--- src/rtl/bram_capture_ctrl.sv ---
// bram_capture_ctrl
//   Sequences one block RAM used as a capture buffer for filter output samples.
//   Capture: arm -> wait for trigger -> write len strobed samples from address 0.
//   Readout: dump stored samples in address order over a valid/ready stream,
//   one word per three cycles (issue read, wait for RAM, hold for handshake).
//
// Ports
//   clock, i_reset          clock (rising edge), async active-low reset
//   i_arm, i_abort, i_dump  one-cycle control pulses (abort > arm > others)
//   i_trigger               capture start, looked at only while ARMED
//   i_capture_len           sample count, latched on accepted arm (0 or >depth -> depth)
//   i_sample_valid/i_sample filter sample stream
//   o_ram_we/_wr_addr/_wr_data   RAM write port
//   o_ram_re/_rd_addr, i_ram_rd_data  RAM read port, 1-cycle read latency
//   o_dump_data/_valid/_last, i_dump_ready  readout stream
//   o_busy, o_done, o_count, o_state  status / debug
module bram_capture_ctrl #(
  parameter int RAM_WIDTH = 32,
  parameter int RAM_DEPTH = 32000,
  parameter int ADDR_W    = 16
) (
  input  logic                 clock,
  input  logic                 i_reset,
  input  logic                 i_arm,
  input  logic                 i_abort,
  input  logic                 i_trigger,
  input  logic [ADDR_W-1:0]    i_capture_len,
  input  logic                 i_sample_valid,
  input  logic [RAM_WIDTH-1:0] i_sample,
  input  logic                 i_dump,
  output logic [ADDR_W-1:0]    o_ram_wr_addr,
  output logic [RAM_WIDTH-1:0] o_ram_wr_data,
  output logic                 o_ram_we,
  output logic [ADDR_W-1:0]    o_ram_rd_addr,
  output logic                 o_ram_re,
  input  logic [RAM_WIDTH-1:0] i_ram_rd_data,
  output logic [RAM_WIDTH-1:0] o_dump_data,
  output logic                 o_dump_valid,
  input  logic                 i_dump_ready,
  output logic                 o_dump_last,
  output logic                 o_busy,
  output logic                 o_done,
  output logic [ADDR_W-1:0]    o_count,
  output logic [2:0]           o_state
);

  typedef enum logic [2:0] {
    S_IDLE     = 3'd0,
    S_ARMED    = 3'd1,
    S_CAPTURE  = 3'd2,
    S_DONE     = 3'd3,
    S_RD_ISSUE = 3'd4,
    S_RD_WAIT  = 3'd5,
    S_RD_HOLD  = 3'd6
  } state_e;

  // Length is one bit wider than an address so a full-depth capture fits
  // even when RAM_DEPTH == 2**ADDR_W.
  localparam logic [ADDR_W:0] DEPTH_L = (ADDR_W+1)'(RAM_DEPTH);

  state_e               state_q, state_d;
  logic [ADDR_W-1:0]    wr_ptr_q, wr_ptr_d;   // write address; also the sample count
  logic [ADDR_W-1:0]    rd_ptr_q, rd_ptr_d;
  logic [ADDR_W:0]      len_q, len_d;
  logic [RAM_WIDTH-1:0] dump_data_q, dump_data_d;

  logic            we, last_wr, rd_last, accept;
  logic [ADDR_W:0] wr_cnt_inc, len_clamped;

  always_comb begin
    len_clamped = {1'b0, i_capture_len};
    if (i_capture_len == '0 || len_clamped > DEPTH_L) len_clamped = DEPTH_L;
  end

  // Abort suppresses the write in its own cycle.
  assign we         = i_sample_valid & ~i_abort &
                      ((state_q == S_CAPTURE) | ((state_q == S_ARMED) & i_trigger));
  assign wr_cnt_inc = {1'b0, wr_ptr_q} + (ADDR_W+1)'(1);
  assign last_wr    = we & (wr_cnt_inc == len_q);
  assign rd_last    = (rd_ptr_q == wr_ptr_q - ADDR_W'(1));
  assign accept     = (state_q == S_RD_HOLD) & i_dump_ready;

  always_comb begin
    state_d     = state_q;
    wr_ptr_d    = wr_ptr_q;
    rd_ptr_d    = rd_ptr_q;
    len_d       = len_q;
    dump_data_d = dump_data_q;
    if (we) wr_ptr_d = wr_ptr_q + ADDR_W'(1);
    if (i_abort) begin
      state_d = S_IDLE;
    end else if (i_arm && (state_q == S_IDLE || state_q == S_DONE)) begin
      state_d  = S_ARMED;
      wr_ptr_d = '0;
      len_d    = len_clamped;
    end else begin
      case (state_q)
        S_IDLE:     ;
        // A sample coincident with the trigger is already written; with
        // len==1 that single write completes the capture.
        S_ARMED:    if (i_trigger) state_d = last_wr ? S_DONE : S_CAPTURE;
        S_CAPTURE:  if (last_wr) state_d = S_DONE;
        S_DONE: begin
          if (i_dump) begin
            rd_ptr_d = '0;
            state_d  = S_RD_ISSUE;
          end
        end
        S_RD_ISSUE: state_d = S_RD_WAIT;
        S_RD_WAIT: begin
          dump_data_d = i_ram_rd_data;
          state_d     = S_RD_HOLD;
        end
        S_RD_HOLD: begin
          if (accept) begin
            if (rd_last) begin
              state_d = S_DONE;
            end else begin
              rd_ptr_d = rd_ptr_q + ADDR_W'(1);
              state_d  = S_RD_ISSUE;
            end
          end
        end
        default:    state_d = S_IDLE;
      endcase
    end
  end

  always_ff @(posedge clock or negedge i_reset) begin
    if (!i_reset) begin
      state_q     <= S_IDLE;
      wr_ptr_q    <= '0;
      rd_ptr_q    <= '0;
      len_q       <= '0;
      dump_data_q <= '0;
    end else begin
      state_q     <= state_d;
      wr_ptr_q    <= wr_ptr_d;
      rd_ptr_q    <= rd_ptr_d;
      len_q       <= len_d;
      dump_data_q <= dump_data_d;
    end
  end

  assign o_ram_we      = we;
  assign o_ram_wr_addr = wr_ptr_q;
  assign o_ram_wr_data = i_sample;
  assign o_ram_re      = (state_q == S_RD_ISSUE);
  assign o_ram_rd_addr = rd_ptr_q;
  assign o_dump_data   = dump_data_q;
  assign o_dump_valid  = (state_q == S_RD_HOLD);
  assign o_dump_last   = o_dump_valid & rd_last;
  assign o_busy        = (state_q == S_ARMED) | (state_q == S_CAPTURE) |
                         (state_q == S_RD_ISSUE) | (state_q == S_RD_WAIT) |
                         (state_q == S_RD_HOLD);
  assign o_done        = (state_q == S_DONE);
  assign o_count       = wr_ptr_q;
  assign o_state       = state_q;

endmodule

--- config.mk ---
export PLATFORM = ihp-sg13g2
export DESIGN_NAME = bram_capture_ctrl
export DESIGN_NICKNAME = d
export VERILOG_FILES = /design/src/rtl/bram_capture_ctrl.sv
export SDC_FILE = /design/constraint.sdc
export NUM_CORES = 1
export LEC_CHECK = 0
export ABC_CLOCK_PERIOD_IN_PS = 2200
export BUFFER_PORTS_ARGS = -buffer_cell sg13g2_buf_2
export CELL_PAD_IN_SITES_DETAIL_PLACEMENT = 0
export CELL_PAD_IN_SITES_GLOBAL_PLACEMENT = 2
export CORE_ASPECT_RATIO = 0.6
export CORE_UTILIZATION = 31
export DETAILED_ROUTE_END_ITERATION = 6
export HOLD_SLACK_MARGIN = 0.15
export PLACE_DENSITY_LB_ADDON = 0.1
export SETUP_SLACK_MARGIN = 0.15
export SLEW_MARGIN = 20
export SYNTH_ARGS = -nofsm -noshare
export SYNTH_HDL_FRONTEND = slang
export SYNTH_SLANG_ARGS = --single-unit
export TNS_END_PERCENT = 10
--- constraint.sdc ---
create_clock -name clock -period 2.2 [get_ports clock]
set_input_delay 0.11 -clock clock [delete_from_list [all_inputs] [get_ports clock]]
set_output_delay 0.11 -clock clock [all_outputs]
set_load 0.02 [all_outputs]
==> impl_metrics.toml, run 1 <==
[outcome]
outcome = "finished with violations"
violations = "max-fanout violations"

[power]
ir_drop_v = 0.007332
power.density_mw_per_mm2 = 510.1
cellLeakagePower_nw = 1108

[sta]
setup_slack_ns = 0.2911
hold_ws_ns = 0.1740
grt_setup_unrepaired = "yes"
slew_viol_final = 0
worst_pin_slew_ns = 0.3472
drv_fanout = 1
max_freq_mhz = 523.9
fin_crit_ns = 1.909
final-setup-viol-count = 0
fin_tns_setup_ns = 0
relSlewSlack_pct = 86.15
finClkSkew_ns = 0.005722
hold_viol_final = 0
period_share_pct = 86.77

[die]
chipWidth_um = 255.1
core_mm2 = 0.02819
taps = 0
die_area_mm2 = 0.04260
initial_utilization_pct = 31.95
die_y_um = 167.0
num_io_pins = 209
row_count = 34

[critical_path]
cp_max_fo = 7
worstPathArrival_ns = 2.09
start_kind = "flip-flop"
cp_slowest_cell = "dlygate4sd3_1"
reg2reg_from = "o_count[3]"
cp-end-kind = "flip-flop"
path_class = "reg -> reg"
slowest_delay_ns = 0.36
required_ns = 2.38
path_cells = "or4_1 -> nor4_2 -> buf_2 -> mux2_1 -> or4_1 -> and2_1 -> nand2_1 -> o21ai_1 -> nand2_1 -> dlygate4sd3_1"
setup.worst_path.start = "o_count[3]"

[detailed_routing]
ant_nets = 0
post_drt_wl_per_cell_um = 27.99
drc = 0
drt_iter0_markers = 183
routed_wl_mm = 21.61
drt_pass1_iterations = 4
viasPerCell = 5.652
via_count = 4363

[clock_tree]
clock_path_buffers = 2
cts.sinks = 82
path_clk_slew_ns = 0.03
cts-buffers-inserted = 17
cts-root-buf = "buf_8"
cts_max_level = 4
clock_latency_ns = 0.29
cts_tree = "done"

[logic_synthesis]
yosysWarnings = 1
netlist_instances = 571
synth_area_mm2 = 0.009007
synth_seq_area_share_pct = 44.60
synth_most_common_cell = "dfrbpq_1"
synth-seq-cells = 82
synth_top_area_share_pct = 44.60
yosysTopAreaCell = "dfrbpq_1"
synthDistinctLibCells = 33
synthTopCellsByArea = "dfrbpq_1 (45%), mux2_1 (8.3%), buf_1 (6.3%), o21ai_1 (4.4%), nor2_1 (3.8%)"
yosys-top-cells-count = "dfrbpq_1 (82), buf_1 (78), nor2_1 (47)"
syn_avg_cell_area_um2 = 15.77
synth_nets = 659
synth-main-ff-cell = "dfrbpq_1"

[hold_path]
hold_class = "in -> reg"
worstHoldStart = "i_arm"

[place]
place.gp.congestion = 0.4937
placed_cells = 682
pre_cts_slack_ns = 0.1204
hpwl_mm = 17.29
io_buffers = 144

[global_route]
grt_pass1_wl_mm = 33.06
antenna_found_initial = 0
grt_max_degree = 17
grt_pass1_vias = 4699
grt-ovfl-total = 0
grt.total_usage_pct = 6.733

[final_layout]
layout-drive-gt1-share_pct = 21.89
fin_util_pct = 41.45
fill_cells = 1756
fin_cells = 772
area_growth_pct = 29.75
num_antenna_cells = 0
nets = 848

[job]
maxCapViolations = 0
-- state kept, by name (all words and copies together) (netlist names) --
signal         flops
o_state            3
o_count           16
len_q             15
o_ram_rd_addr     16
o_dump_data       32
-- final timing paths --
| path | endpoint | slack (ns) | depth (start not counted) |
|---|---|---|---|
| setup / recovery | o_state[2] | 0.29 | 10 |
| hold / removal | o_state[0] | 0.17 | 4 |
| setup reg to reg | o_state[2] | 0.29 | 10 |
| hold reg to reg | len_q[8] | 0.31 | 2 |
| max in group asynchronous | o_ram_rd_addr[1] | 1.20 | 4 |
| min in group asynchronous | o_dump_data[15] | 0.43 | 2 |
-- where the power goes --
part / internal, mW / switching (mW)
logic: 0.743 / 0.766
clock network: 1.11 / 0.517
registers: 2.64 / 0.193
total: 4.48 / 1.48
-- timing repair --
action                                 in CTS  in global routing
setup buffers                               1                  8
endpoints found under the hold margin      53                  0
hold buffers                               50                  0
gates resized for setup                     0                  3
setup endpoints to repair                   9                 18
pin swaps                                   1                  5
-- layer usage --
| metal | vias to the layer above | GRT usage (%) | routed length [µm] |
|---|---|---|---|
| Metal1 | 2335 | - | - |
| Metal2 | 1996 | 15.29 | 11300 |
| Metal3 | 32 | 11.91 | 10200 |
| Metal4 | 0 | 0.03060 | 112 |
| Metal5 | - | 0 | 0 |
-- cell usage in the layout, fill, tap and decap left out, drive strengths merged, types with 10 or more instances in the layout --
cell type    netlist  layout
nand2             23      23
dfrbpq            82      82
nand3             10      10
nor2              47      47
xor2              23      23
nand4             10      10
nor2b             19      19
xnor2             21      21
mux2              41      41
dlygate4sd3        0      50
nand2b            18      18
buf               91     228
a22oi             19      19
a21oi             16      16
o21ai             44      44
nor3              13      13
inv               34      48
and2              11      11
nor4              15      15
-- area by class of cell --
class                           instances  area, µm²  area share [%]
Inverter                               34      185.1           1.584
Multi-Input combinational cell        364       4041           34.58
Clock buffer                           17      749.3           6.412
Timing Repair Buffer                  261       2618           22.40
Clock inverter                         14      76.20          0.6521
Sequential cell                        82       4017           34.37
-- worst max-delay path, delay by kind of cell, from the launching register on --
family	cells	cell delay, ns
simple gates	6	0.84
compound gates	1	0.07
mux	1	0.17
flops	1	0.22
buf+inv	2	0.50
-- cells by family (layout without fill, tap and decap cells) --
| kind of cell | after synthesis | in the layout | share of synthesized area (%) |
|---|---|---|---|
| AO/OA/AOI/OAI | 85 | 85 | 9.259 |
| XOR/XNOR | 44 | 44 | 7.092 |
| buffers and inverters | 125 | 326 | 10.80 |
| flip-flops | 82 | 82 | 44.60 |
| multiplexers | 41 | 41 | 8.260 |
| AND/OR/NAND/NOR | 194 | 194 | 19.99 |
-- stage by stage --
step	area [µm²]	power, mW
after CTS	11600	6.004
after global placement	9954	4.296
after global routing	11690	6.252
after floorplan	9007	3.803
final	11690	5.962
after detailed placement	9954	4.297
(Power assumes the default switching activity.)
==> run 2, diff against run 1 <==
--- a/config.mk
+++ b/config.mk
@@ -13,7 +13,7 @@
 export CORE_UTILIZATION = 31
 export DETAILED_ROUTE_END_ITERATION = 6
 export HOLD_SLACK_MARGIN = 0.15
-export PLACE_DENSITY_LB_ADDON = 0.1
+export PLACE_DENSITY = 0.84
 export SETUP_SLACK_MARGIN = 0.15
 export SLEW_MARGIN = 20
 export SYNTH_ARGS = -nofsm -noshare
==> impl_metrics.toml, run 2 (synthesized netlist as in run 1, its figures left out) <==
[outcome]
outcome = "finished with violations"
violations = "max-fanout violations"

[sta]
fin_tns_setup_ns = 0
period_share_pct = 88.28
setup_slack_ns = 0.2579
grt_setup_unrepaired = "yes"
hold_viol_final = 0
drv_fanout = 1
final-setup-viol-count = 0
max_freq_mhz = 514.9
worst_pin_slew_ns = 0.4916
fin_crit_ns = 1.942
slew_viol_final = 0
finClkSkew_ns = 0.006791
relSlewSlack_pct = 80.39

[detailed_routing]
via_count = 4535
viasPerCell = 5.852
post_drt_wl_per_cell_um = 28.15
ant_nets = 0
routed_wl_mm = 21.81
drt_pass1_iterations = 4
drc = 0
drt_iter0_markers = 186

[critical_path]
cp_top_family = "simple AND/OR/NAND/NOR gates"
crit_top_cell = "buf_2"
worstPathArrival_ns = 1.83
cp_max_fo = 8
path_cells = "or4_1 -> buf_2 -> nor4_2 -> buf_2 -> and4_1 -> or4_1 -> and2_2 -> nand3b_1 -> inv_1 -> buf_2"
required_ns = 2.09
slowest_delay_ns = 0.27
cp-end-kind = "output pin"
start_kind = "flip-flop"
path_class = "reg -> out"
cp_slowest_cell = "or4_1"
cp_num_buf_inv = 4

[die]
num_io_pins = 209
chipWidth_um = 255.1
row_count = 34
die_y_um = 167.0
initial_utilization_pct = 31.95
die_area_mm2 = 0.04260
taps = 0
core_mm2 = 0.02819

[global_route]
grt.total_usage_pct = 6.775
grt.busiest_layer = "Metal2"
grt_max_degree = 17
grt_pass1_wl_mm = 33.61
antenna_found_initial = 0
grtUsagemetal2_pct = 15.99
grt-ovfl-total = 0
use_metal3_pct = 11.54
gr-usage-metal4_pct = 0
grt_pass1_vias = 4705

[place]
pre_cts_slack_ns = 0.1239
hpwl_mm = 17.14
place.gp.congestion = 0.5079
io_buffers = 144

[power]
p_sw_mw = 1.514
power.density_mw_per_mm2 = 511.8
ir_drop_v = 0.008899
p_clk_share_pct = 27.1
intPower_mw = 4.508
pwr-share-comb_pct = 25.8
p_sw_share_pct = 25.14
cellLeakagePower_nw = 1105
p_seq_share_pct = 47.1

[final_layout]
layout_common_cells = "buf_2 (149), dfrbpq_1 (79), buf_1 (62), dlygate4sd3_1 (51), inv_1 (48)"
register_area_mm2 = 0.004023
area_growth_pct = 30.68
num_antenna_cells = 0
fin_util_pct = 41.75
nets = 851
final_common_cell = "buf_2"
layout-drive-gt1-share_pct = 23.35
multi_input_area_mm2 = 0.004064
fill_cells = 1750
largest_reg_flops = 32

[clock_tree]
cts.sinks = 82
cts_max_level = 4
path_clk_slew_ns = 0.03
cts-buffers-inserted = 17
clock_latency_ns = 0.29
cts_tree = "done"
clock_path_buffers = 2
cts-root-buf = "buf_8"

[hold_path]
hold_class = "in -> reg"

[job]
maxCapViolations = 0
[run 2: cell types whose count changed in the layout (fill, tap and decap cells not counted), sizes merged]
cell	previous run	this run
dlygate4sd3	50	51
buf	228	230
[run 2: final timing paths]
path	startpoint	to	slack [ns]	depth (start not counted)
setup reg to reg	o_count[0]	o_state[2]	0.26	11
setup / recovery	o_count[0]	o_dump_last	0.26	10
max in group asynchronous	i_reset	o_ram_rd_addr[11]	1.06	5
hold reg to reg	len_q[8]	len_q[8]	0.31	2
min in group asynchronous	i_reset	o_dump_data[13]	0.41	2
hold / removal	i_capture_len[15]	len_q[8]	0.18	4
[run 2: cell type report]
type	count	share of cell area [%]
Clock buffer	17	6.367
Clock inverter	14	0.6474
Inverter	34	1.572
Multi-Input combinational cell	364	34.53
Sequential cell	82	34.18
Timing Repair Buffer	264	22.71
[run 2: power groups by stage]
stage          clock (mW)  sequential [mW]  combinational (mW)
6_report             1.63             2.84                1.56
5_1_grt              1.73             2.89                1.71
4_1_cts              1.67             2.84                1.53
3_5_place_dp            0             2.85                1.45
3_3_place_gp            0             2.84                1.43
2_1_floorplan           0             2.97               0.835
[run 2: stage by stage]
step,area (µm²),hold slack [ns],instances,power (mW)
floorplan,9007,0.2069,571,3.803
global placement,9967,0.2201,681,4.275
detailed placement,9967,0.2201,681,4.308
CTS,11640,0.1510,764,6.046
global route,11770,0.1857,775,6.323
finish,11770,0.1815,775,6.024
[run 2: per-layer routing]
metal / vias to the layer above / wire length (µm) / share of wire [%]
Metal3: 71 / 9923 / 45
Metal5: - / 0 / 0
Metal2: 2123 / 11590 / 53
Metal4: 0 / 301 / 1.4
Metal1: 2341 / - / -
[run 2: what timing repair did]
item	CTS	global route
endpoints found under the setup margin	4	17
pin swaps	1	6
setup buffers	1	11
hold endpoints to repair	52	0
resized for setup	1	10
hold buffers	51	0
[run 2: tightest hold or removal path: stages]
cell and delay [ns]:
buf_2 0.05, nor3_1 0.03, buf_1 0.13, a22oi_1 0.09
